===== src/rtl/log_offset_lut_pipe.sv =====
// Purpose : per-lane lookup of log offsets from a small writable register table.
// Latency : 2 cycles from request acceptance to out_valid; one result per cycle.
// Backpr. : out_ready=0 with a result held stalls both stages; in_ready drops only then.
//
// Ports
//   clk, rst_n              rising-edge clock, asynchronous active-low reset
//   in_valid/in_ready       request handshake, in_idx = LANES packed IDX_W indices
//   out_valid/out_ready     result handshake, out_data = LANES packed DATA_W entries
//   wr_en/wr_addr/wr_data   table write port, commits on any edge with wr_en=1
//   lookup_cnt              wrapping count of delivered results
//
// Optional build macro: LOG_OFFSET_WR_BYPASS_EN -- forward a same-edge table write
// to any lane whose S1 index matches the write address.
module log_offset_lut_pipe #(
  parameter int                IDX_W       = 4,
  parameter int                DATA_W      = 24,
  parameter int                LANES       = 1,
  parameter logic [DATA_W-1:0] DEFAULT_VAL = DATA_W'(24'h100100)
) (
  input  logic                      clk,
  input  logic                      rst_n,
  input  logic                      in_valid,
  output logic                      in_ready,
  input  logic [LANES*IDX_W-1:0]    in_idx,
  output logic                      out_valid,
  input  logic                      out_ready,
  output logic [LANES*DATA_W-1:0]   out_data,
  input  logic                      wr_en,
  input  logic [IDX_W-1:0]          wr_addr,
  input  logic [DATA_W-1:0]         wr_data,
  output logic [15:0]               lookup_cnt
);

  localparam int DEPTH = 2**IDX_W;

  logic [DATA_W-1:0]       lut_q [DEPTH];
  logic                    s1_valid;
  logic [LANES*IDX_W-1:0]  s1_idx;
  logic                    s2_valid;
  logic [LANES*DATA_W-1:0] s2_data;
  logic [LANES*DATA_W-1:0] s2_next;
  logic                    advance;

  // The whole pipe moves as one unit whenever the output slot is free or draining.
  assign advance   = !s2_valid || out_ready;
  assign in_ready  = advance;
  assign out_valid = s2_valid;
  assign out_data  = s2_data;

  // Table: entries 0 and 1 come up as zero, the rest as DEFAULT_VAL.
  always_ff @(posedge clk or negedge rst_n) begin
    if (!rst_n) begin
      for (int i = 0; i < DEPTH; i++) begin
        lut_q[i] <= (i < 2) ? '0 : DEFAULT_VAL;
      end
    end else if (wr_en) begin
      lut_q[wr_addr] <= wr_data;
    end
  end

  // Per-lane read of the S1 index. lut_q holds the pre-write value on the
  // edge a write commits, so without forwarding the older entry is seen.
  always_comb begin
    s2_next = '0;
    for (int k = 0; k < LANES; k++) begin
      s2_next[k*DATA_W +: DATA_W] = lut_q[s1_idx[k*IDX_W +: IDX_W]];
`ifdef LOG_OFFSET_WR_BYPASS_EN
      if (wr_en && (wr_addr == s1_idx[k*IDX_W +: IDX_W])) begin
        s2_next[k*DATA_W +: DATA_W] = wr_data;
      end
`endif
    end
  end

  always_ff @(posedge clk or negedge rst_n) begin
    if (!rst_n) begin
      s1_valid <= 1'b0;
      s1_idx   <= '0;
      s2_valid <= 1'b0;
      s2_data  <= '0;
    end else if (advance) begin
      s2_valid <= s1_valid;
      s2_data  <= s2_next;
      s1_valid <= in_valid;
      s1_idx   <= in_idx;
    end
  end

  always_ff @(posedge clk or negedge rst_n) begin
    if (!rst_n) begin
      lookup_cnt <= 16'd0;
    end else if (s2_valid && out_ready) begin
      lookup_cnt <= lookup_cnt + 16'd1;
    end
  end

endmodule

===== config.mk =====
export PLATFORM = ihp-sg13g2
export DESIGN_NAME = log_offset_lut_pipe
export DESIGN_NICKNAME = d
export VERILOG_FILES = /design/src/rtl/log_offset_lut_pipe.sv
export SDC_FILE = /design/constraint.sdc
export NUM_CORES = 1
export LEC_CHECK = 0
export BUFFER_PORTS_ARGS = -buffer_cell sg13g2_buf_2
export CELL_PAD_IN_SITES_DETAIL_PLACEMENT = 1
export CELL_PAD_IN_SITES_GLOBAL_PLACEMENT = 1
export CORE_UTILIZATION = 36
export CTS_BUF_LIST = sg13g2_buf_4
export DETAILED_ROUTE_END_ITERATION = 16
export GPL_TIMING_DRIVEN = 1
export PLACE_DENSITY_LB_ADDON = 0.1
export SYNTH_ARGS = -nofsm -noshare
export SYNTH_HDL_FRONTEND = slang
export SYNTH_SLANG_ARGS = --single-unit

===== constraint.sdc =====
create_clock -name clk -period 1.7 [get_ports clk]
set_input_delay 0.17 -clock clk [delete_from_list [all_inputs] [get_ports clk]]
set_output_delay 0.17 -clock clk [all_outputs]
set_load 0.02 [all_outputs]

==> reports/results.txt, run 1 <==
Worst-Margin Slew = 0.426 ns
Antenna Cells = 0
Post-synthesis sequential area ratio = 0.582
Peak VDD IR = 7.75 mV
Pins over their fanout limit = 1
Initial Util = 0.364
First-pass GRT wire length = 114000 um
Max Cap Viol = 0
Crit path kind = register to register
Detailed Route WL = 76600 um
Req. time, crit path = 2.04 ns
Fin crit share = 0.850
DRC viols = 0
# Post-CTS Setup Buffers = 0
Final Skew = 0.0181 ns
P_leak = 3850 nW
Via count = 12200
Mapped Cells = 1458
Largest net degree at the start of global routing = 17
Share of cells above drive strength 1 = 0.149
Setup-failing EPs final = 0
Core Area = 99200 um2
WL per Instance = 41.9 um
CP Capture Type = register
Post-DP HPWL = 56700 um
CTS buffer count = 96
Startpoint types = register
Die width = 352 um
Clock root cell = buf_4
DR iter-0 viols = 443
Tap Cells = 0
Final nets = 1830
Area Growth Syn to Fin = 10.4%
TritonCTS clock tree = built
Min cycle time layout = 1.44 ns
F_max = 692 MHz
H-Tree Depth = 4
Area of the multi-input gates = 13400 um2
Die span in y = 352 um
I/O pins = 79
First drt pass iteration count = 4
FF-to-FF setup slack = 0.26 ns
Reg clk slew, reported paths = 0.05 ns
Max Slew Vio Count = 0
Area of the die = 124000 um2
CTS Buffer Depth = 3
Initial antenna violation count = 0
Port bufs = 78
Clock Sinks = 430
Std cell rows = 83
CP arrival = 1.78 ns
Status = finished, violations left
Final-report hold violation count = 0
PwrDens = 655 nW/um2
Worst-Skew Late Latency = 0.49 ns
Total grt overflow = 0
Failing checks = fanout limit
Post-Syn Area = 36200 um2
Netlist cell types = 26
Worst Hold Class = input pin to async pin
Via density = 6.69
Synth Register Bits = 430
Tot GR Track Use = 0.0813
Final setup TNS = 0 ns
Detail Route Antenna Nets = 0
Number of global-route vias before repair = 14100
Filler cells = 6243
Unrepaired setup endpoints after global routing = false
Yosys warning total = 1
Pwr Total = 26.1 mW
Seq. cell area = 21100 um2
Relative slew margins = 0.830
Syn Nets = 1495
CP Max Fanout = 8
Syn_area_per_cell = 24.8 um2
GP Congestion = 0.462
==> path summary, 6_finish.rpt <==
kind,from,to,cells after the start
max reg2reg,s1_idx[1],out_data[15],7
max,s1_idx[1],out_data[15],7
max in group asynchronous,rst_n,lut_q[130],4
min reg2reg,s1_valid,out_valid,1
min,rst_n,lut_q[105],2
min in group clk,wr_data[13],lut_q[349],3
==> routing by layer <==
| layer | up-vias | track usage | share of wire | routed length (um) |
|---|---|---|---|---|
| Metal3 | 40 | 0.144 | 0.49 | 37500 |
| Metal1 | 6283 | - | - | - |
| Metal4 | 0 | 0 | 0.0040 | 308 |
| Metal5 | - | 0 | 0 | 0 |
| Metal2 | 5921 | 0.184 | 0.51 | 38800 |
==> per-stage QoR <==
| step | util | hold slack [ns] | cells | area, um2 | setup WS (ns) |
|---|---|---|---|---|---|
| after floorplan | - | 0.260 | 1458 | 36200 | 0.321 |
| after global placement | 0.380 | 0.271 | 1662 | 37800 | 0.167 |
| after detailed placement | 0.380 | 0.276 | 1662 | 37800 | 0.168 |
| after CTS | 0.402 | 0.00145 | 1829 | 39900 | 0.0932 |
| after global routing | 0.402 | 0.00612 | 1830 | 39900 | 0.0657 |
| final | 0.402 | 0.0663 | 1830 | 39900 | 0.255 |
==> Yosys cell counts (all sizes together) <==
library cell | instances | share of area
nor2 | 79 | 0.016
nor4 | 16 | 0.0048
or2 | 7 | 0.0018
dfrbpq | 430 | 0.58
nand3 | 10 | 0.0025
nand2 | 27 | 0.0054
nor2b | 10 | 0.0025
a21oi | 29 | 0.0073
nand2b | 45 | 0.011
o21ai | 41 | 0.010
buf | 160 | 0.045
mux2 | 465 | 0.23
a221oi | 11 | 0.0044
inv | 21 | 0.0032
nor3 | 8 | 0.0020
and2 | 3 | 0.00075
nand4 | 7 | 0.0021
and4 | 4 | 0.0016
xor2 | 4 | 0.0016
xnor2 | 12 | 0.0048
a22oi | 21 | 0.0063
mux4 | 48 | 0.051
==> where the power goes <==
part / internal (mW) / switching (mW)
clock: 2.18 / 2.54
sequential: 16.6 / 0.841
combinational: 2.36 / 1.62
total: 21.1 / 5.00
==> final cells by class <==
cell class / instances / share of cell area
Clock buffer: 97 / 0.0353
Inverter: 21 / 0.00286
Multi-Input combinational cell: 847 / 0.334
Timing Repair Buffer: 397 / 0.0940
Sequential cell: 430 / 0.527
Clock inverter: 38 / 0.00595
==> critical path: stages (launching register included) <==
cell and delay [ns]:
dfrbpq_1 0.28, buf_1 0.23, buf_2 0.17, buf_1 0.20
o21ai_1 0.11, a221oi_1 0.17, a22oi_1 0.09, o21ai_1 0.05
==> flip-flops by register name, summed over array words and instances, names as in the netlist <==
register and flops:
s1_valid 1, out_data 24, lookup_cnt 16, out_valid 1, s1_idx 4, lut_q 384
==> what timing repair did <==
action | CTS | global route
hold endpoints to repair | 83 | 2
setup endpoints to repair | 0 | 1
gates resized for setup | 0 | 1
hold buffers | 32 | 1
==> cells by family (layout without fill, tap and decap cells) <==
kind of cell | Yosys count | in the layout | share of synthesized area
mux | 513 | 513 | 0.284
flops | 430 | 430 | 0.582
simple gates | 216 | 216 | 0.0507
buf+inv | 181 | 553 | 0.0484
compound gates | 102 | 102 | 0.0283
xor+xnor | 16 | 16 | 0.00642
==> layout by cell type, fill, tap and decap left out, types with 7 or more instances in the layout <==
cell type,instances
a21oi_1,29
a221oi_1,11
a22oi_1,21
buf_1,203
buf_2,129
buf_4,117
buf_8,12
dfrbpq_1,430
dlygate4sd3_1,33
inv_1,46
inv_2,11
mux2_1,465
mux4_1,48
nand2_1,27
nand2b_1,45
nand3_1,10
nand4_1,7
nor2_1,78
nor2b_1,9
nor3_1,8
nor4_1,16
o21ai_1,41
or2_1,7
xnor2_1,12
Note: power is estimated with default switching activity, not from simulation.
==> inputs of run 2 (changes only) <==
==> constraint.sdc (replaced) <==
create_clock -name clk -period 1.46 [get_ports clk]
set_input_delay 0.146 -clock clk [delete_from_list [all_inputs] [get_ports clk]]
set_output_delay 0.146 -clock clk [all_outputs]
set_load 0.02 [all_outputs]
==> reports/results.txt, run 2 (synthesis gave the netlist of run 1 again) <==
Status = finished, violations left
Failing checks = fanout limit
Crit-path slowest cell = buf_1
CTS buffer count = 96 (unchanged)
Antenna Cells = 0 (unchanged)
Area Growth Syn to Fin = 12.0%
CP arrival = 1.72 ns (-0.06 ns)
Cell Chain, Critical Path = buf_2 -> buf_1 -> mux2_1 -> nor2_1 -> nor4_1 -> a21oi_1 -> a22oi_1
DRC viols = 0 (unchanged)
Final-report hold violation count = 0 (unchanged)
Worst hold slack = 0.0894 ns (+0.0230 ns)
Total grt overflow = 0 (unchanged)
GP Congestion = 0.457 (-0.98%)
Worst-Margin Slew = 0.421 ns (-0.00435 ns)
CP Capture Type = register
Std cell rows = 83 (unchanged)
Worst r2r src = s1_idx[2]
Worst hold path endpoint = lut_q[176]
Final Skew = 0.0148 ns (-0.00332 ns)
Commonest non-fill, non-tap cell in the layout = mux2_1
Max reg flops = 384 (unchanged)
P_leak = 3830 nW (-0.52%)
Share of cells above drive strength 1 = 0.174 (+0.0248)
H-Tree Depth = 4 (unchanged)
Via count = 12400 (+1.4%)
Relative slew margins = 0.832 (+0.00174)
Final nets = 1838 (+0.44%)
Final Util = 0.408 (+0.00574)
Die width = 352 um (unchanged)
CP top delay family = buffers and inverters
Reg clk slew, reported paths = 0.04 ns (about the same)
Hold depth = 5
Detailed Route WL = 77900 um (+1.7%)
Min cycle time layout = 1.33 ns (-0.110 ns)
Pins over their fanout limit = 1 (unchanged)
Area of the die = 124000 um2 (unchanged)
First-pass GRT wire length = 115000 um (+1.4%)
Clock root cell = buf_4
Max Slew Vio Count = 0 (unchanged)
RR Endpoint = out_data[5]
Initial antenna violation count = 0 (unchanged)
Fin area = 40500 um2 (+1.4%)
TritonCTS clock tree = built
First drt pass iteration count = 4 (unchanged)
CP Max Fanout = 8 (unchanged)
Reg2Reg Depth = 7 (unchanged)
Placed Area = 38300 um2 (+1.3%)
Most flops, register = lut_q
Peak VDD IR = 12.5 mV (+62%)
Die span in y = 352 um (unchanged)
Via density = 6.75 (+0.94%)
Fin crit share = 0.914 (+0.0644)
Port bufs = 78 (unchanged)
F_max = 749 MHz (+8.2%)
PwrDens = 755 nW/um2 (+15%)
DR iter-0 viols = 398 (-10%)
Commonest non-fill, non-tap cells in the layout = mux2_1, dfrbpq_1, buf_1, buf_2, buf_4
WL per Instance = 42.4 um (+1.2%)
Req. time, crit path = 1.84 ns (-0.20 ns)
Core Area = 99200 um2 (unchanged)
Crit path kind = register to register
# Post-CTS Setup Buffers = 0 (unchanged)
FF-to-FF setup slack = 0.13 ns (-0.13 ns)
Post-DP HPWL = 56600 um (-0.13%)
Final setup TNS = 0 ns (unchanged)
Tap Cells = 0 (unchanged)
Number of global-route vias before repair = 14300 (+1.4%)
Setup-failing EPs final = 0 (unchanged)
Non-Filler Instances = 1839 (+0.49%)
Buffers & Inverters on Critical Path = 2 (-1)
Max Cap Viol = 0 (unchanged)
Unrepaired setup endpoints after global routing = false
Tot GR Track Use = 0.0832 (+0.00191)
Largest stage delay on the critical path = 0.24 ns (-0.04 ns)
Largest net degree at the start of global routing = 17 (unchanged)
Hold_sp = wr_addr[2]
CTS Buffer Depth = 3 (unchanged)
Startpoint types = register
Worst Hold Class = input pin to register
Clock Sinks = 430 (unchanged)
Initial Util = 0.364 (unchanged)
Detail Route Antenna Nets = 0 (unchanged)
Dpl cells = 1667 (+0.30%)
Worst-Skew Late Latency = 0.52 ns (+0.03 ns)
I/O pins = 79 (unchanged)
run 2: changes by cell type in the layout (fill, tap and decap cells not counted), moves of 2 or more:
cell / previous run / this run
buf_4: 117 / 113
buf_1: 203 / 160
dlygate4sd3_1: 33 / 36
buf_16: 0 / 2
inv_1: 46 / 50
inv_2: 11 / 8
buf_8: 12 / 35
buf_2: 129 / 156
run 2: area by class of cell:
class                      instances  area (um2)
multi-input combinational        847       13400
timing repair buffer             405        4310
sequential                       430       21100
inverter                          21         120
fill                            6202       58700
clock inverter                    39         232
clock buffer                      97        1410
run 2: metrics by stage:
step	setup WS, ns	power (mW)
2_1_floorplan	0.0811	23.5
3_3_place_gp	0.0345	25.2
3_5_place_dp	0.0432	25.2
4_1_cts	0.0313	30.7
5_1_grt	0.00902	31.8
6_report	0.125	30.6
run 2: where the power goes:
part	internal, mW	switching (mW)
clock	2.53	2.97
combinational	2.82	1.92
sequential	19.3	0.998
total	24.7	5.89
run 2: worst reg2reg max path, stage delays in order, from the launching register on:
cell	delay, ns
dfrbpq_1	0.23
buf_2	0.20
buf_1	0.24
mux2_1	0.15
nor2_1	0.03
nor4_1	0.16
a21oi_1	0.10
a22oi_1	0.08
run 2: worst max path at each step:
| stage | start | endpoint | slack (ns) | cells past startpoint |
|---|---|---|---|---|
| after CTS | s1_idx[1] | out_data[10] | 0.03 | 6 |
| after global placement | wr_addr[3] | lut_q[132] | 0.03 | 6 |
| after global routing | s1_idx[2] | out_data[7] | 0.009 | 8 |
| final | s1_idx[2] | out_data[5] | 0.13 | 7 |
| after detailed placement | wr_addr[3] | lut_q[142] | 0.04 | 6 |
| after floorplan | out_valid | lookup_cnt[15] | 0.08 | 8 |
run 2: metal layers:
layer,wire length [um],GRT usage,vias to the layer above
Metal1,-,-,6302
Metal2,38600,0.181,6076
Metal3,39100,0.153,42
Metal4,234,0,0
Metal5,0,0,-
run 2: what timing repair did:
item	4_1_cts	5_1_grt
setup endpoints to repair	0	3
hold buffers	33	3
endpoints found under the hold margin	223	21
resized for setup	0	5
==> inputs of run 3 (changes only) <==
--- a/config.mk
+++ b/config.mk
@@ -5,6 +5,7 @@
 export SDC_FILE = /design/constraint.sdc
 export NUM_CORES = 1
 export LEC_CHECK = 0
+export ABC_AREA = 1
 export BUFFER_PORTS_ARGS = -buffer_cell sg13g2_buf_2
 export CELL_PAD_IN_SITES_DETAIL_PLACEMENT = 1
 export CELL_PAD_IN_SITES_GLOBAL_PLACEMENT = 1
@@ -12,7 +13,7 @@
 export CTS_BUF_LIST = sg13g2_buf_4
 export DETAILED_ROUTE_END_ITERATION = 16
 export GPL_TIMING_DRIVEN = 1
-export PLACE_DENSITY_LB_ADDON = 0.1
+export PLACE_DENSITY = 0.73
 export SYNTH_ARGS = -nofsm -noshare
 export SYNTH_HDL_FRONTEND = slang
 export SYNTH_SLANG_ARGS = --single-unit
==> constraint.sdc (replaced) <==
create_clock -name clk -period 1.46 [get_ports clk]
set_input_delay 0.146 -clock clk [delete_from_list [all_inputs] [get_ports clk]]
set_output_delay 0.146 -clock clk [all_outputs]
set_load 0.05 [all_outputs]
==> reports/results.txt, run 3 <==
Status = finished, violations left
Failing checks = fanout limit
DR iter-0 viols = 968 (+140%)
Post-Place Setup Slack = -0.0141 ns (-0.0572 ns)
Final Skew = 0.0286 ns (+0.0139 ns)
Yosys warning total = 1 (unchanged)
Commonest non-fill, non-tap cells in the layout = o21ai_1, dfrbpq_1, nand2_1, buf_1, a21oi_1
Reg2Reg Depth = 7 (unchanged)
Port bufs = 78 (unchanged)
Yosys top cell by area = dfrbpq_1
Share of cells above drive strength 1 = 0.122 (-0.0524)
First-pass GRT wire length = 134000 um (+16%)
Final nets = 2724 (+48%)
Ys flop type = dfrbpq_1
Reg clk slew, reported paths = 0.05 ns (about the same)
Cell Chain, Critical Path = buf_1 -> buf_1 -> a21oi_1 -> o21ai_1 -> a21oi_1 -> nor3_1 -> o21ai_1
Core Area = 99500 um2 (+0.30%)
Via density = 6.44 (-4.7%)
Initial Util = 0.365 (+0.000574)
Netlist cell types = 26 (unchanged)
Post-DP HPWL = 66600 um (+18%)
Comb pwr share = 0.161 (+0.006)
PwrDens = 738 nW/um2 (-2.3%)
Relative slew margins = 0.841 (+0.00908)
Area Growth Syn to Fin = 13.4%
Syn Nets = 2316 (+55%)
Antenna Cells = 0 (unchanged)
I/O pins = 79 (unchanged)
Top cells by count, synth = o21ai_1, dfrbpq_1, nand2_1
Crit path kind = register to register
Synth Register Bits = 430 (unchanged)
Setup-failing EPs final = 0 (unchanged)
Syn_area_per_cell = 15.9 um2 (-36%)
Fin worst setup slack = 0.104 ns (-0.0212 ns)
Worst-Skew Late Latency = 0.48 ns (-0.04 ns)
Net Sw Frac = 0.229 (+0.0366)
First drt pass iteration count = 5 (+1)
Worst r2r src = s1_idx[2]
Largest stage delay on the critical path = 0.23 ns (about the same)
Die width = 353 um (+0.21%)
Tot GR Track Use = 0.0913 (+0.00811)
Peak VDD IR = 20.0 mV (+59%)
Total grt overflow = 0 (unchanged)
Via count = 17600 (+41%)
Startpoint types = register
P_int = 23.4 mW (-5.1%)
CP arrival = 1.70 ns (-0.02 ns)
Fin crit share = 0.929 (+0.0145)
CP Max Fanout = 8 (unchanged)
Simple-gate share of the synthesized area = 0.151 (+0.100)
TritonCTS clock tree = built
Psw = 6.97 mW (+18%)
Flop pwr share = 0.658 (-0.007)
CTS buffer count = 93 (-3.1%)
Max Slew Vio Count = 0 (unchanged)
DRC viols = 0 (unchanged)
WL per Instance = 32.2 um (-24%)
GP Congestion = 0.463 (+1.3%)
F_max = 737 MHz (-1.6%)
XOR/XNOR Fraction of Synth Area = 0.00399 (-0.00243)
Min cycle time layout = 1.36 ns (+0.0212 ns)
Largest net degree at the start of global routing = 17 (unchanged)
Clock root cell = buf_4
Crit-path slowest cell = dfrbpq_2
RR Endpoint = out_data[20]
Clk pwr share = 0.181 (about the same)
Tap Cells = 0 (unchanged)
CTS Buffer Depth = 3 (unchanged)
Final-report hold violation count = 0 (unchanged)
Pins over their fanout limit = 1 (unchanged)
Detail Route Antenna Nets = 0 (unchanged)
Main combinational cell family by area after synthesis = compound AO/OA/AOI/OAI gates
CP Capture Type = register
Clock Sinks = 430 (unchanged)
Die span in y = 353 um (+0.21%)
Detailed Route WL = 88000 um (+13%)
Area fraction in compound gates after synthesis = 0.193 (+0.165)
Yosys top cell area share = 0.580 (-0.00268)
Initial antenna violation count = 0 (unchanged)
Final setup TNS = 0 ns (unchanged)
Filler cells = 6962 (+12%)
Worst-Margin Slew = 0.398 ns (-0.0228 ns)
H-Tree Depth = 4 (unchanged)
Area of the multi-input gates = 12800 um2 (-4.3%)
Synth area leaders = dfrbpq_1, o21ai_1, nand2_1, a21oi_1, buf_1
Std cell rows = 83 (unchanged)
Seq. cell area = 21100 um2 (about the same)
FF-to-FF setup slack = 0.10 ns (-0.02 ns)
Area of the die = 124000 um2 (+0.42%)
Most flops, register = lut_q
Unrepaired setup endpoints after global routing = true
Post-synthesis mux area share = 0.00350 (-0.280)
Mapped Cells = 2279 (+56%)
Post-synthesis sequential area ratio = 0.580 (-0.00268)
Number of global-route vias before repair = 18400 (+29%)
Req. time, crit path = 1.81 ns (-0.03 ns)
Worst Hold Class = input pin to async pin
P_leak = 3590 nW (-6.1%)
Max reg flops = 384 (unchanged)
Max Cap Viol = 0 (unchanged)
Commonest non-fill, non-tap cell in the layout = o21ai_1
Post-Syn Area = 36300 um2 (+0.46%)
Most common cell in the synthesized netlist = o21ai_1
==> run 3: cell count changes in the layout (fill, tap and decap cells not counted), moves of 48 or more <==
cell,change
o21ai_1,+463
mux2_1,-458
nand2_1,+376
a21oi_1,+206
inv_1,+152
buf_1,+111
nand3_1,+101
mux4_1,-48
==> run 3: worst max path at each step <==
| stage | from | endpoint | slack, ns |
|---|---|---|---|
| after global placement | wr_en | lut_q[178] | 0.08 |
| final | s1_idx[2] | out_data[20] | 0.10 |
| after detailed placement | wr_en | lut_q[232] | -0.01 |
| after CTS | lookup_cnt[0] | lookup_cnt[15] | 0.03 |
| after global routing | lookup_cnt[0] | lookup_cnt[15] | -0.01 |
| after floorplan | out_valid | lookup_cnt[15] | 0.002 |
==> run 3: worst max-delay path, delay by kind of cell, from the launching register on <==
kind            cells  cell delay, ns
compound gates      4            0.38
buf+inv             2            0.43
flops               1            0.23
simple gates        1            0.20
==> run 3: repair_timing <==
| action | CTS | global route |
|---|---|---|
| resized for setup | 0 | 10 |
| endpoints found under the setup margin | 0 | 23 |
| setup buffers | 0 | 1 |
| hold buffers | 30 | 0 |
| endpoints found under the hold margin | 116 | 0 |
==> run 3: logic make-up after synthesis <==
| kind of cell | count (synthesis) |
|---|---|
| AOI/OAI and AO/OA | 766 |
| xor gates and xnor gates | 10 |
| buffers and inverters | 374 |
| DFF | 430 |
| muxes | 7 |
| and+or+nand+nor | 692 |
==> run 3: final cells by class <==
cell class,instances,share of cell area
Clock buffer,97,0.0342
Clock inverter,40,0.00568
Inverter,172,0.0229
Multi-Input combinational cell,1475,0.310
Sequential cell,430,0.511
Timing Repair Buffer,515,0.116
==> run 3: routing by layer <==
metal	routed length, um	track usage	vias to the layer above
Metal5	80	0	-
Metal3	39200	0.147	285
Metal2	46600	0.223	8489
Metal1	-	-	8784
Metal4	2170	0.00112	8
==> run 3: through the flow <==
| step | power [mW] | hold WS, ns | cells | utilization | cell area [um2] |
|---|---|---|---|---|---|
| finish | 30.4 | 0.0469 | 2729 | 0.414 | 41200 |
| global route | 31.6 | 0.00152 | 2729 | 0.414 | 41200 |
| CTS | 30.4 | 0.0306 | 2728 | 0.414 | 41200 |
| detailed placement | 25.0 | 0.280 | 2561 | 0.392 | 39000 |
| global placement | 24.7 | 0.273 | 2560 | 0.392 | 39000 |
| floorplan | 23.0 | 0.243 | 2279 | - | 36300 |
==> run 3: power groups by stage <==
stage	Combinational (mW)	Clock, mW	Sequential, mW
6_report	4.90	5.51	20.0
2_1_floorplan	2.70	0	20.3
3_3_place_gp	4.59	0	20.1
3_5_place_dp	4.81	0	20.2
5_1_grt	5.43	6.00	20.2
4_1_cts	4.89	5.49	20.0
